==> config.mk <==
export PLATFORM = ihp-sg13g2
export DESIGN_NAME = ts_sbox_accumulate
export DESIGN_NICKNAME = d
export VERILOG_FILES = /design/src/rtl/ts_sbox_accumulate.sv
export SDC_FILE = /design/constraint.sdc
export NUM_CORES = 1
export LEC_CHECK = 0
export BUFFER_PORTS_ARGS = -buffer_cell sg13g2_buf_4
export CAP_MARGIN = 10
export CORE_ASPECT_RATIO = 1.5
export CORE_UTILIZATION = 50
export CTS_BUF_LIST = sg13g2_buf_2 sg13g2_buf_4 sg13g2_buf_8
export DETAILED_ROUTE_END_ITERATION = 8
export PLACE_DENSITY = 0.8
export SLEW_MARGIN = 20
export SYNTH_ARGS = -nofsm -noshare
export SYNTH_HDL_FRONTEND = slang
export SYNTH_SLANG_ARGS = --single-unit
==> constraint.sdc <==
create_clock -name clk -period 1.79 [get_ports clk]
set_input_delay 0.2685 -clock clk [delete_from_list [all_inputs] [get_ports clk]]
set_output_delay 0.2685 -clock clk [all_outputs]
set_load 0.02 [all_outputs]
==> src/rtl/ts_sbox_accumulate.sv <==
`timescale 1ns/1ps
`default_nettype none
// ============================================================================
// Module   : ts_sbox_accumulate
// Purpose  : Downstream stage of the time-shared, masked PRINCE S-box.
//            Each beat delivers the 14 masked monomials of one subscript as
//            two independent shares. The monomials are registered before any
//            XOR combining, so the register acts as a glitch barrier. Each
//            share then goes through the S-box ANF, and the results are
//            accumulated over NUM_SUBSCRIPTS beats into a 2-share 4-bit
//            S-box output.
// Revision : 1.0 - initial release
// ----------------------------------------------------------------------------
// Ports:
//   clk             in   1   clock, rising edge
//   rst             in   1   asynchronous active-high reset
//   clear           in   1   synchronous abort of the partial accumulation
//   in_valid        in   1   a monomial beat is present
//   mono_share1     in  14   share-1 monomials, bit k-1 = monomial k
//                            (x y z w xy xz xw yz yw zw xyz xyw xzw yzw)
//   mono_share2     in  14   share-2 monomials, same packing
//   busy            out  1   evaluation in progress
//   beat_idx        out BW   index of the next expected beat
//   out_valid       out  1   one-cycle result strobe
//   sbox_out_share1 out  4   result share 1, bit 3 = MSB
//   sbox_out_share2 out  4   result share 2
// ----------------------------------------------------------------------------
// Build option:
//   TS_ACC_ZEROIZE_EN - when defined, the output shares, the monomial register
//                       and the accumulator are wiped once their contents have
//                       been used. When it is undefined, they hold their values.
// ============================================================================
module ts_sbox_accumulate #(
    parameter int          NUM_SUBSCRIPTS = 4,
    parameter logic [14:0] COEF_O1        = 15'h45A7,
    parameter logic [14:0] COEF_O2        = 15'h4B41,
    parameter logic [14:0] COEF_O3        = 15'h2CD2,
    parameter logic [14:0] COEF_O4        = 15'h712B,
    localparam int         BW             = (NUM_SUBSCRIPTS > 1) ? $clog2(NUM_SUBSCRIPTS) : 1
) (
    input  logic          clk,
    input  logic          rst,
    input  logic          clear,
    input  logic          in_valid,
    input  logic [13:0]   mono_share1,
    input  logic [13:0]   mono_share2,
    output logic          busy,
    output logic [BW-1:0] beat_idx,
    output logic          out_valid,
    output logic [3:0]    sbox_out_share1,
    output logic [3:0]    sbox_out_share2
);

    // Index 0 of the packed array holds the coefficients of output bit 1 (LSB).
    localparam logic [3:0][14:0] C_COEF      = {COEF_O4, COEF_O3, COEF_O2, COEF_O1};
    localparam logic [BW-1:0]    C_LAST_BEAT = BW'(NUM_SUBSCRIPTS - 1);
    localparam logic [BW-1:0]    C_ONE       = BW'(1);

    typedef enum logic [0:0] {
        ST_IDLE  = 1'b0,
        ST_ACCUM = 1'b1
    } state_t;

    state_t        r_state;
    state_t        w_state_nxt;

    logic [BW-1:0] r_beat_idx;
    logic          w_accept;
    logic          w_in_last;

    // Stage 1: the monomial register, which is the glitch barrier.
    logic          r_s1_valid;
    logic [BW-1:0] r_s1_beat;
    logic [13:0]   r_m1;
    logic [13:0]   r_m2;

    // Stage 2: the accumulator.
    logic [3:0]    r_acc1;
    logic [3:0]    r_acc2;
    logic          r_done;
    logic          w_s1_first;
    logic          w_s1_last;
    logic [3:0]    w_p1;
    logic [3:0]    w_p2;

    // Output stage.
    logic          r_out_valid;
    logic [3:0]    r_out1;
    logic [3:0]    r_out2;

    // ANF of one share. The constant term is added only when asked for. The
    // caller asks for it on share 1, beat 0 only, so the constant is counted
    // exactly once across all shares and beats.
    function automatic logic [3:0] f_anf(input logic [13:0] m, input logic with_const);
        logic [3:0] p;
        p = '0;
        for (int j = 0; j < 4; j++) begin
            p[j] = (^(C_COEF[j][14:1] & m)) ^ (with_const & C_COEF[j][0]);
        end
        return p;
    endfunction

    assign w_accept  = in_valid & ~clear;
    assign w_in_last = (r_beat_idx == C_LAST_BEAT);

    // ------------------------------------------------------------------
    // Beat tracking FSM: the state register and the beat counter.
    // ------------------------------------------------------------------
    always_ff @(posedge clk or posedge rst) begin
        if (rst) begin
            r_state    <= ST_IDLE;
            r_beat_idx <= '0;
        end else begin
            r_state <= w_state_nxt;
            if (clear) begin
                r_beat_idx <= '0;
            end else if (w_accept) begin
                r_beat_idx <= w_in_last ? '0 : (r_beat_idx + C_ONE);
            end
        end
    end

    always_comb begin
        w_state_nxt = r_state;
        if (clear) begin
            w_state_nxt = ST_IDLE;
        end else if (w_accept) begin
            // The last beat returns the FSM to IDLE. With a single subscript,
            // every beat is the last one, so the FSM never leaves IDLE.
            w_state_nxt = w_in_last ? ST_IDLE : ST_ACCUM;
        end
    end

    // ------------------------------------------------------------------
    // Stage 1: capture the raw monomials. No XOR is applied before this
    // register.
    // ------------------------------------------------------------------
    always_ff @(posedge clk or posedge rst) begin
        if (rst) begin
            r_s1_valid <= 1'b0;
            r_s1_beat  <= '0;
            r_m1       <= '0;
            r_m2       <= '0;
        end else begin
            r_s1_valid <= w_accept;
            if (w_accept) begin
                r_m1      <= mono_share1;
                r_m2      <= mono_share2;
                r_s1_beat <= r_beat_idx;
            end
`ifdef TS_ACC_ZEROIZE_EN
            else if (r_s1_valid) begin
                // Stage 2 has consumed the contents on this edge.
                r_m1 <= '0;
                r_m2 <= '0;
            end
`endif
        end
    end

    // ------------------------------------------------------------------
    // Stage 2: per-share ANF and accumulation. Each share uses only its own
    // bits.
    // ------------------------------------------------------------------
    assign w_s1_first = (r_s1_beat == '0);
    assign w_s1_last  = (r_s1_beat == C_LAST_BEAT);
    assign w_p1       = f_anf(r_m1, w_s1_first);
    assign w_p2       = f_anf(r_m2, 1'b0);

    always_ff @(posedge clk or posedge rst) begin
        if (rst) begin
            r_acc1 <= '0;
            r_acc2 <= '0;
            r_done <= 1'b0;
        end else if (clear) begin
            r_acc1 <= '0;
            r_acc2 <= '0;
            r_done <= 1'b0;
        end else begin
            r_done <= r_s1_valid & w_s1_last;
            if (r_s1_valid) begin
                r_acc1 <= w_s1_first ? w_p1 : (r_acc1 ^ w_p1);
                r_acc2 <= w_s1_first ? w_p2 : (r_acc2 ^ w_p2);
            end
`ifdef TS_ACC_ZEROIZE_EN
            else if (r_done) begin
                // The final value is handed to the output stage on this edge.
                r_acc1 <= '0;
                r_acc2 <= '0;
            end
`endif
        end
    end

    // ------------------------------------------------------------------
    // Output stage. A clear on this edge suppresses the pending strobe,
    // and the output shares keep their previous values.
    // ------------------------------------------------------------------
    always_ff @(posedge clk or posedge rst) begin
        if (rst) begin
            r_out_valid <= 1'b0;
            r_out1      <= '0;
            r_out2      <= '0;
        end else begin
            r_out_valid <= r_done & ~clear;
            if (r_done & ~clear) begin
                r_out1 <= r_acc1;
                r_out2 <= r_acc2;
            end
`ifdef TS_ACC_ZEROIZE_EN
            else if (r_out_valid) begin
                r_out1 <= '0;
                r_out2 <= '0;
            end
`endif
        end
    end

    // Busy spans the first accepted beat up to the output strobe, and it
    // includes beats still in flight in the pipeline.
    assign busy            = (r_state == ST_ACCUM) | r_s1_valid | r_done;
    assign beat_idx        = r_beat_idx;
    assign out_valid       = r_out_valid;
    assign sbox_out_share1 = r_out1;
    assign sbox_out_share2 = r_out2;

endmodule
`default_nettype wire

# Word level (Yosys, flattened, before mapping)
# Index checks and enable logic that the tools add are counted.
# Widths: inputs -> output; s select.
# classes
bitwise_logic,11
eq_ne,2
add_sub_neg,1
reduce_logical,11
muxes,13
# ops
op,count
$reduce_xor 14->1,8
$mux 4,6
$xor 4x4->4,2
$mux 2,3
$eq 2x2->1 const B,2
$mux 1,4
$reduce_bool 2->1,2
$and 1x1->1,3
$xor 1x1->1,3
$add 2x1->2 const B,1
$logic_not 2->1,1
$or 1x1->1,2
$not 1->1,1
# word_totals
word_cells,50
ff_bits,52
out_inout_bits,12

# Depth between registers and ports, before layout
# Gate-level depths: netlist (run 1).
# logic_depth
word_depth,6
ltp_mapped,6

# Least setup slack after synthesis (run 1)
# OpenSTA, ideal clock, no wires.
# synth_timing
kind,in2reg
start,input port clear
end,register r_m1[7]
setup_ns,0.123
arrival_ns,0.835
slack_ns,0.832
path_stages,4
t_required_ns,1.667
path_cell_list,buf_2 nor2b_1 buf_2 mux2_2
# synth_between
elab_chain_cells,2
# synth_rtl
item,line_no,source
start: declaration,43,"input logic clear,"
$not 1->1,103,assign w_accept = in_valid & ~clear;
$and 1x1->1,103,
named net w_accept,68,logic w_accept;
end signal: assignment,147,r_m1 <= mono_share1;
end: declaration,74,logic [13:0] r_m1;
# The timed path passes the listed nets, and every way through them passes these cells.
# A chain may end at the register's enable or synchronous reset.

# Final worst setup path (run 1)
# layout_timing
start,register r_s1_valid
end,output port busy
# layout_between
elab_chain_cells,2
# layout_rtl
item,line_no,source
start: declaration,72,logic r_s1_valid;
start signal: assignment,145,r_s1_valid <= w_accept;
$or 1x1->1 (2 in a row),221,assign busy = (r_state == ST_ACCUM) | r_s1_valid | r_done;
end: declaration,47,"output logic busy,"
# Every way passes these cells.

==> results.cfg, run 1 <==
[timing]
hold_viol = 0
setup-violations-final = 0
min_period_ns = 1.13
slew_violations = 0
drv_fanout = 0
fin_tns_setup_ns = 0
rsz0062_at_grt = false
worstMarginPinSlew_ns = 0.339
timing.slew.headroom_pct = 86.5
fin_crit_sh_pct = 63.3
fin_worst_skew_ns = 0.00367
max_freq_mhz = 882

[worst_setup_path]
slowest_delay_ns = 0.25
worstSetupPathType = register to output port
worst-r2r-setup-slack_ns = 0.73
cpMaxStageDelayCell = dfrbpq_1
start_kind = register
path_max_fanout = 6
critical-path-top-delay-family = buffers and inverters
critPathRequiredTime_ns = 1.52
timing.critical_path.buf_inv = 2
crit_path_end_kind = output port
cp_data_arrival_time_ns = 0.87
crit_path_cell_trace = buf_1, or3_1, buf_4

[placed_design]
routabilityCongestion = 0.477
dp_hpwl_um = 5270
place.port_buffers = 43

[clock_network]
clock_latency_ns = 0.24
clock_path_buffers = 2
cts_setup_buffers = 0
h-tree-depth = 3
clk_pin_slew_worst_paths_ns = 0.05
clockRootBuffer = buf_4
cts-resized-gates = 0
cts_buffers = 9
cts_tree = built
hold_buffers = 0
clock-sinks = 52

[power]
power.density_nw_per_um2 = 552
p_comb_share_pct = 20.9
pwr-share-seq_pct = 64.3
switching_share_pct = 19.6
power.share.clock_pct = 14.8
totalPowerFinal_mw = 2.91
intPower_mw = 2.34
p_leak_nw = 247
peakVddDrop_v = 0.00315
power.switching_mw = 0.569

[job]
max-cap-violations = 0

[yosys]
yosysUniqueCellTypes = 25
ys_seq_area_share_pct = 57.5
syn_inst = 193
synth_nets = 225
synth_area_leaders = dfrbpq_1 (57%), mux2_1 (18%), xnor2_1 (10%)
syn_area_um2 = 4430
synth_top_area_cell = dfrbpq_1
yosysWarnings = 1
synth_commonest_cells = dfrbpq_1 (52), mux2_1 (44), xnor2_1 (31), nand2_1 (8), nand2b_1 (8)
synth_top_area_share_pct = 57.5
ys_ff_latch = 52
yosysMostFrequentCell = dfrbpq_1
syn_area_per_cell_um2 = 23.0
synthFlopType = dfrbpq_1

[finish]
fin_util_pct = 60.8
area_growth_pct = 18.8
fill_cells = 431
multi_input_area_um2 = 1780
diodes = 0
fin_nets = 289
register_area_um2 = 2550
drive_above_1_share_pct = 22.4

[floorplan]
die_height_um = 150
fp.dieW_um = 112
io_pins = 44
n_tap_cell = 0
coreArea_um2 = 8650
fp.dieArea_um2 = 16800
start_util_pct = 51.2
rows = 30

[global_routing]
grt_antenna_before_repair = 0
grt_start_max_net_pins = 9
grt_pass1_wl_um = 10600
grtUsageTotal_pct = 5.94
grt_pass1_vias = 1618
gr-total-overflow = 0

[route]
drt_wl_total_um = 6530
drt_iter0_markers = 79
dr.pass1.iters = 4
detail-route-antenna-nets = 0
viasPerCell = 5.76
num_vias = 1492
drc_errors = 0
routedWlPerCell_um = 25.2

[run_status]
outcome = finished clean

[hold_path]
hold_class = input pin to register
through the flow:
stage                     setup WS [ns]  instance area, um2  cells  hold slack [ns]
after floorplan                   0.403                4430    193            0.271
after global placement            0.571                5110    246            0.285
after detailed placement          0.487                5110    246            0.290
after CTS                         0.638                5270    259            0.206
after global routing              0.572                5270    259            0.190
final                             0.656                5270    259            0.215
registers in the layout (all words and copies together), names as in the netlist:
name             flops
beat_idx             2
out_valid            1
r_acc1               4
r_acc2               4
r_done               1
r_m1                14
r_m2                14
r_s1_beat            2
r_s1_valid           1
r_state              1
sbox_out_share1      4
sbox_out_share2      4
routing by layer:
metal	part of all wire, %	vias up	track usage (%)	wire, um
Metal4	1.4	0	0	90
Metal3	39	20	7.96	2530
Metal1	-	832	-	-
Metal2	60	640	17.0	3910
Metal5	0	-	0	0
layout by cell type, fill, tap and decap left out, types with 4 or more instances in the layout:
master    synthesis  final
nand2_1           8      8
buf_4             1     52
nor2_1            7      7
xor2_1            4      4
buf_1             2     17
nand2b_1          8      8
a21oi_1           6      6
a22oi_1           5      5
mux2_1           44     44
inv_1             3      7
xnor2_1          31     31
dfrbpq_1         52     52
cell type report:
cell class                      count  share of cell area, %
Timing Repair Buffer               62                   14.5
Multi-Input combinational cell    129                   33.9
Inverter                            3                  0.310
Clock inverter                      4                  0.414
Clock buffer                        9                   2.48
Sequential cell                    52                   48.4
cell families (layout without fill, tap and decap cells):
group | Yosys count | in the layout | share of synthesized area (%)
mux | 45 | 45 | 18.5
buf+inv | 12 | 78 | 2.25
simple gates | 34 | 34 | 6.80
flops | 52 | 52 | 57.5
xor+xnor | 35 | 35 | 11.5
compound gates | 15 | 15 | 3.52
power by group through the flow:
stage | Sequential, mW | Combinational (mW) | Clock (mW)
3_5_place_dp | 1.89 | 0.609 | 0
6_report | 1.87 | 0.606 | 0.431
3_3_place_gp | 1.89 | 0.593 | 0
2_1_floorplan | 1.87 | 0.493 | 0
4_1_cts | 1.87 | 0.612 | 0.443
5_1_grt | 1.89 | 0.656 | 0.487
worst paths after layout:
kind,start,endpoint,cells past startpoint
max in group asynchronous,rst,r_m1[4],4
max,r_s1_valid,busy,3
min reg2reg,r_s1_beat[0],r_done,2
max reg2reg,r_m1[13],r_acc1[0],5
min,mono_share2[0],r_m2[0],2
min in group asynchronous,rst,r_state,2
No activity file was read; power rests on OpenSTA's default activity.
==> run 2, diff against run 1 <==
ABC_AREA = 1   (was unset)
PLACE_DENSITY = 0.81   (was 0.8)
clock period = 0.95 ns   (was 1.79 ns; I/O delays follow)
==> run 2 against run 1 <==
Net effect: the run now ends with setup timing unresolved; combinational power is 130% higher; worst setup slack got worse by 0.67 ns; non-clock buffer count rose by 21; total power rose by 94%; count of clock-buffer cells in the layout unchanged; critical path depth up 3; largest power group unchanged; first-iteration DRC count grew 24%; register-to-register slack got worse by 0.74 ns; core utilization grew 1.9 points; clock power rose by 86%; sequential power is 85% higher; largest cell class unchanged; wire length is 24% higher.
==> results.cfg, run 2 <==
[worst_setup_path]
critPathRequiredTime_ns = 1.04
cp_data_arrival_time_ns = 1.05
start_kind = register
worstSetupPathType = register to register
crit_path_end_kind = register
path_max_fanout = 3

[floorplan]
n_tap_cell = 0
fp.dieArea_um2 = 18900
coreArea_um2 = 9990
start_util_pct = 52.0
fp.dieW_um = 118
die_height_um = 160
io_pins = 44
rows = 32

[global_routing]
grt_start_max_net_pins = 9
grtUsageTotal_pct = 6.10
grt_pass1_wl_um = 13000
grt_pass1_vias = 2224
grt_antenna_before_repair = 0
gr-total-overflow = 0

[timing]
fin_crit_sh_pct = 101
fin_worst_skew_ns = 0.00462
max_freq_mhz = 1040
timing.final.ws_setup_ns = -0.0107
setup-violations-final = 1
hold_viol = 0
rsz0062_at_grt = true
worstMarginPinSlew_ns = 0.181
drv_fanout = 0
min_period_ns = 0.961
slew_violations = 0
timing.slew.headroom_pct = 92.8

[yosys]
yosysUniqueCellTypes = 21
ys_seq_area_share_pct = 49.1
syn_inst = 317
yosysMostFrequentCell = nand2_1
ys_ff_latch = 52
yosysWarnings = 1
synth_top_area_share_pct = 49.1
synthFlopType = dfrbpq_1
synth_top_area_cell = dfrbpq_1
syn_area_um2 = 5190
synth_commonest_cells = nand2_1 (79), dfrbpq_1 (52), xnor2_1 (34), inv_1 (32), o21ai_1 (19)
synth_nets = 349
synth_area_leaders = dfrbpq_1 (49%), nand2_1 (11%), xnor2_1 (9.5%)
syn_area_per_cell_um2 = 16.4

[run_status]
violations = setup timing
outcome = finished with violations

[route]
wl_metal4_um = 278
routedWlPerCell_um = 20.0
num_vias = 2181
drt_iter0_markers = 98
routed-wl-metal3_um = 3200
drc_errors = 0
viasPerCell = 5.40
drt_wl_total_um = 8070
dr.pass1.iters = 4
detail-route-antenna-nets = 0
wl_metal2_um = 4590

[placed_design]
dp_hpwl_um = 6210
routabilityCongestion = 0.503
place.port_buffers = 43
place_inst = 377
post_dp_cell_area_um2 = 5940

[power]
power.share.clock_pct = 14.2
p_leak_nw = 272
intPower_mw = 4.34
switching_share_pct = 23.0
pwr-share-seq_pct = 61.3
p_comb_share_pct = 24.5
power.density_nw_per_um2 = 899
peakVddDrop_v = 0.0132
power.switching_mw = 1.30

[hold_path]
hold_class = input pin to register

[finish]
area_growth_pct = 20.7
diodes = 0
fin_nets = 434
design_area_um2 = 6270
fill_cells = 514
top_regs = r_m1: 14 flops, r_m2: 14 flops
layout_commonest_cell = nand2_1
fin_cells = 404
final_cell_mix = nand2_1 (73), buf_4 (52), dfrbpq_1 (38), inv_1 (35), xnor2_1 (34)
drive_above_1_share_pct = 25.5
multi_input_area_um2 = 2370
register_area_um2 = 2570

[clock_network]
cts_tree = built
cts_buffers = 9
clockRootBuffer = buf_4
clock_latency_ns = 0.23
clock_path_buffers = 2
h-tree-depth = 3
clk_pin_slew_worst_paths_ns = 0.05
clock-sinks = 52

[job]
max-cap-violations = 0
[run 2: per-stage QoR]
step                hold WS (ns)  setup TNS [ns]  setup slack (ns)  total power, mW  util [%]
global placement           0.282               0            0.0381             4.67      59.5
CTS                       0.0615               0           0.00345             5.54      61.3
global route              0.0496          -0.156           -0.0803             5.92      62.8
floorplan                  0.242               0             0.101             4.40         -
finish                    0.0745         -0.0107           -0.0107             5.63      62.8
detailed placement         0.286               0           0.00601             4.71      59.5
[run 2: critical path, cell delays in order, from the launching register on]
cell      delay, ns
dfrbpq_2       0.22
buf_8          0.08
xor2_1         0.12
xnor2_1        0.16
buf_1          0.11
o21ai_1        0.06
o21ai_1        0.06
[run 2: metal layers]
layer	vias up	global-route usage, %	share of wire [%]
Metal1	1210	-	-
Metal2	932	16.9	57
Metal3	39	8.48	40
Metal4	0	0	3.4
Metal5	-	0	0
[run 2: final timing paths]
| path | startpoint | end | slack [ns] | cells after the start |
|---|---|---|---|---|
| max in group asynchronous | rst | r_s1_beat[0] | 0.44 | 4 |
| setup reg to reg | r_m1[7] | r_acc1[1] | -0.01 | 6 |
| hold reg to reg | r_acc2[3] | r_acc2[3] | 0.30 | 2 |
| setup / recovery | r_m1[7] | r_acc1[1] | -0.01 | 6 |
| min in group asynchronous | rst | r_m1[7] | 0.16 | 2 |
| hold / removal | mono_share1[0] | r_m1[0] | 0.07 | 3 |
[run 2: logic make-up (layout without fill, tap and decap cells)]
kind of cell / count (synthesis) / count (layout) / share of synthesized area (%)
compound gates: 29 / 29 / 5.17
xor+xnor: 49 / 49 / 13.7
buf+inv: 41 / 128 / 5.84
flops: 52 / 52 / 49.1
mux: 19 / 19 / 6.67
simple gates: 127 / 127 / 19.6
[run 2: repair_timing]
action,4_1_cts,5_1_grt
setup endpoints to repair,3,8
resized for setup,2,21
gates cloned,0,0
setup buffers,3,11
hold buffers,0,0
pin swaps,3,11
[run 2: final cells by class]
cell class | count | area share, %
Sequential cell | 52 | 41.0
Multi-Input combinational cell | 224 | 37.8
Timing Repair Buffer | 83 | 15.9
Inverter | 32 | 2.81
Clock buffer | 9 | 2.08
Clock inverter | 4 | 0.347
[run 2: power groups by stage]
stage | clock network, mW | logic [mW] | registers, mW
2_1_floorplan | 0 | 0.952 | 3.45
3_3_place_gp | 0 | 1.20 | 3.46
3_5_place_dp | 0 | 1.24 | 3.47
4_1_cts | 0.830 | 1.27 | 3.44
5_1_grt | 0.913 | 1.53 | 3.48
6_report | 0.800 | 1.38 | 3.46
==> run 3, diff against run 2 <==
CORE_MARGIN = 17   (was unset)
RECOVER_POWER = 25   (was unset)
==> run 3 against run 2 <==
Net effect: the flow now finishes without violations; sequential share of layout area up 0.44 points; core utilization is 0.58 points lower; register-to-register slack gained 0.05 ns; sequential power hardly changed; wire length grew 1.8%; first-iteration DRC count is 6.1% higher; total power fell by 0.65%; via count is 0.23% lower; largest power group unchanged; clock skew increased by 0.0018 ns; cell area is 0.93% lower; highest routed layer unchanged.
==> results.cfg, run 3 (synthesized netlist as in run 2, its figures left out) <==
[floorplan]
io_pins = 44
start_util_pct = 52.0
rows = 32
coreArea_um2 = 9990
fp.dieArea_um2 = 18600
n_tap_cell = 0
die_height_um = 159
fp.dieW_um = 117

[finish]
layout_commonest_cell = nand2_1
diodes = 0
fin_cells = 399
fill_cells = 502
top_regs = r_m1: 14 flops, r_m2: 14 flops
fin_util_pct = 62.2
drive_above_1_share_pct = 24.6
final_cell_mix = nand2_1 (74), buf_4 (52), inv_1 (36), dfrbpq_1 (36), xnor2_1 (34)
design_area_um2 = 6210
area_growth_pct = 19.6
fin_nets = 429

[timing]
min_period_ns = 0.908
setup-violations-final = 0
rsz0062_at_grt = true
fin_crit_sh_pct = 95.6
timing.slew.headroom_pct = 90.9
worstMarginPinSlew_ns = 0.227
hold_viol = 0
max_freq_mhz = 1100
drv_fanout = 0
fin_worst_skew_ns = 0.00640
slew_violations = 0

[placed_design]
place.port_buffers = 43
post_dp_cell_area_um2 = 5960
routabilityCongestion = 0.484
place_inst = 376
dp_hpwl_um = 6370

[hold_path]
hold_class = input pin to register

[job]
max-cap-violations = 0

[global_routing]
gr-total-overflow = 0
grtUsageTotal_pct = 6.38
grt_antenna_before_repair = 0
grt_pass1_vias = 2252
grt_start_max_net_pins = 9
grt_pass1_wl_um = 13300

[run_status]
outcome = finished clean

[clock_network]
clock_path_buffers = 2
h-tree-depth = 3
hold_buffers = 0
cts_buffers = 9
clock-sinks = 52
clk_pin_slew_worst_paths_ns = 0.05
cts_tree = built
clockRootBuffer = buf_4
clock_latency_ns = 0.24

[worst_setup_path]
cp_data_arrival_time_ns = 1.03
path_max_fanout = 4
start_kind = register
worstSetupPathType = register to register
critPathRequiredTime_ns = 1.07
crit_path_end_kind = register

[route]
detail-route-antenna-nets = 0
drc_errors = 0
viasPerCell = 5.45
num_vias = 2176
drt_wl_total_um = 8210
drt_iter0_markers = 104
dr.pass1.iters = 4
routedWlPerCell_um = 20.6

[power]
peakVddDrop_v = 0.0110
p_leak_nw = 280
power.density_nw_per_um2 = 901
run 3: cell types whose count changed in the layout (fill, tap and decap cells not counted), sizes merged:
cell         change
buf              -6
dlygate4sd2      +1
run 3: final cells by class:
type,count,area [um2],area share [%]
repair buffers,78,947,15.2
multi-input cells,224,2360,38.0
inverters,32,174,2.80
flip-flops and latches,52,2580,41.5
clock buffers,9,131,2.10
clock inverters,4,21.8,0.351
run 3: worst paths after layout:
check                          startpoint            endpoint  slack [ns]  cells after the start
setup reg to reg                  r_m1[4]           r_acc1[3]        0.04                      7
min in group asynchronous             rst             r_m2[9]        0.35                      2
setup / recovery                  r_m1[4]           r_acc1[3]        0.04                      7
max in group asynchronous             rst  sbox_out_share2[3]        0.11                      4
hold reg to reg                 r_acc2[3]           r_acc2[3]        0.30                      2
hold / removal             mono_share2[9]             r_m2[9]        0.06                      3
run 3: what timing repair did:
| item | 4_1_cts | 5_1_grt |
|---|---|---|
| pin swaps | 2 | 8 |
| endpoints found under the hold margin | 0 | 0 |
| resized for setup | 2 | 19 |
| setup buffers | 2 | 8 |
| endpoints found under the setup margin | 4 | 7 |
run 3: layer usage:
layer   routed length [um]  vias up  track usage (%)
Metal5                   0        -                0
Metal4                 187        0                0
Metal3                3200       32             8.53
Metal2                4820      943             18.2
Metal1                   -     1201                -
run 3: critical path, stage by stage, from the launching register on:
cell and delay, ns:
dfrbpq_2 0.21, xnor2_1 0.10, buf_2 0.12, xnor2_1 0.12, nand2_2 0.08, nand3_1 0.06, nand3_1 0.08, nand2_1 0.04
run 3: per-stage QoR:
stage	TNS, ns	power [mW]	hold slack [ns]	setup WS (ns)
2_1_floorplan	0	4.40	0.242	0.101
3_3_place_gp	0	4.67	0.283	0.0375
3_5_place_dp	-0.000856	4.72	0.284	-0.000856
4_1_cts	0	5.56	0.0514	0.00647
5_1_grt	-0.0778	5.88	0.0383	-0.0450
6_report	0	5.60	0.0613	0.0417
run 3: power by group:
part	total [mW]	internal [mW]	switching (mW)
sequential	3.46	3.29	0.171
clock	0.822	0.362	0.460
combinational	1.31	0.655	0.658
total	5.60	4.31	1.29
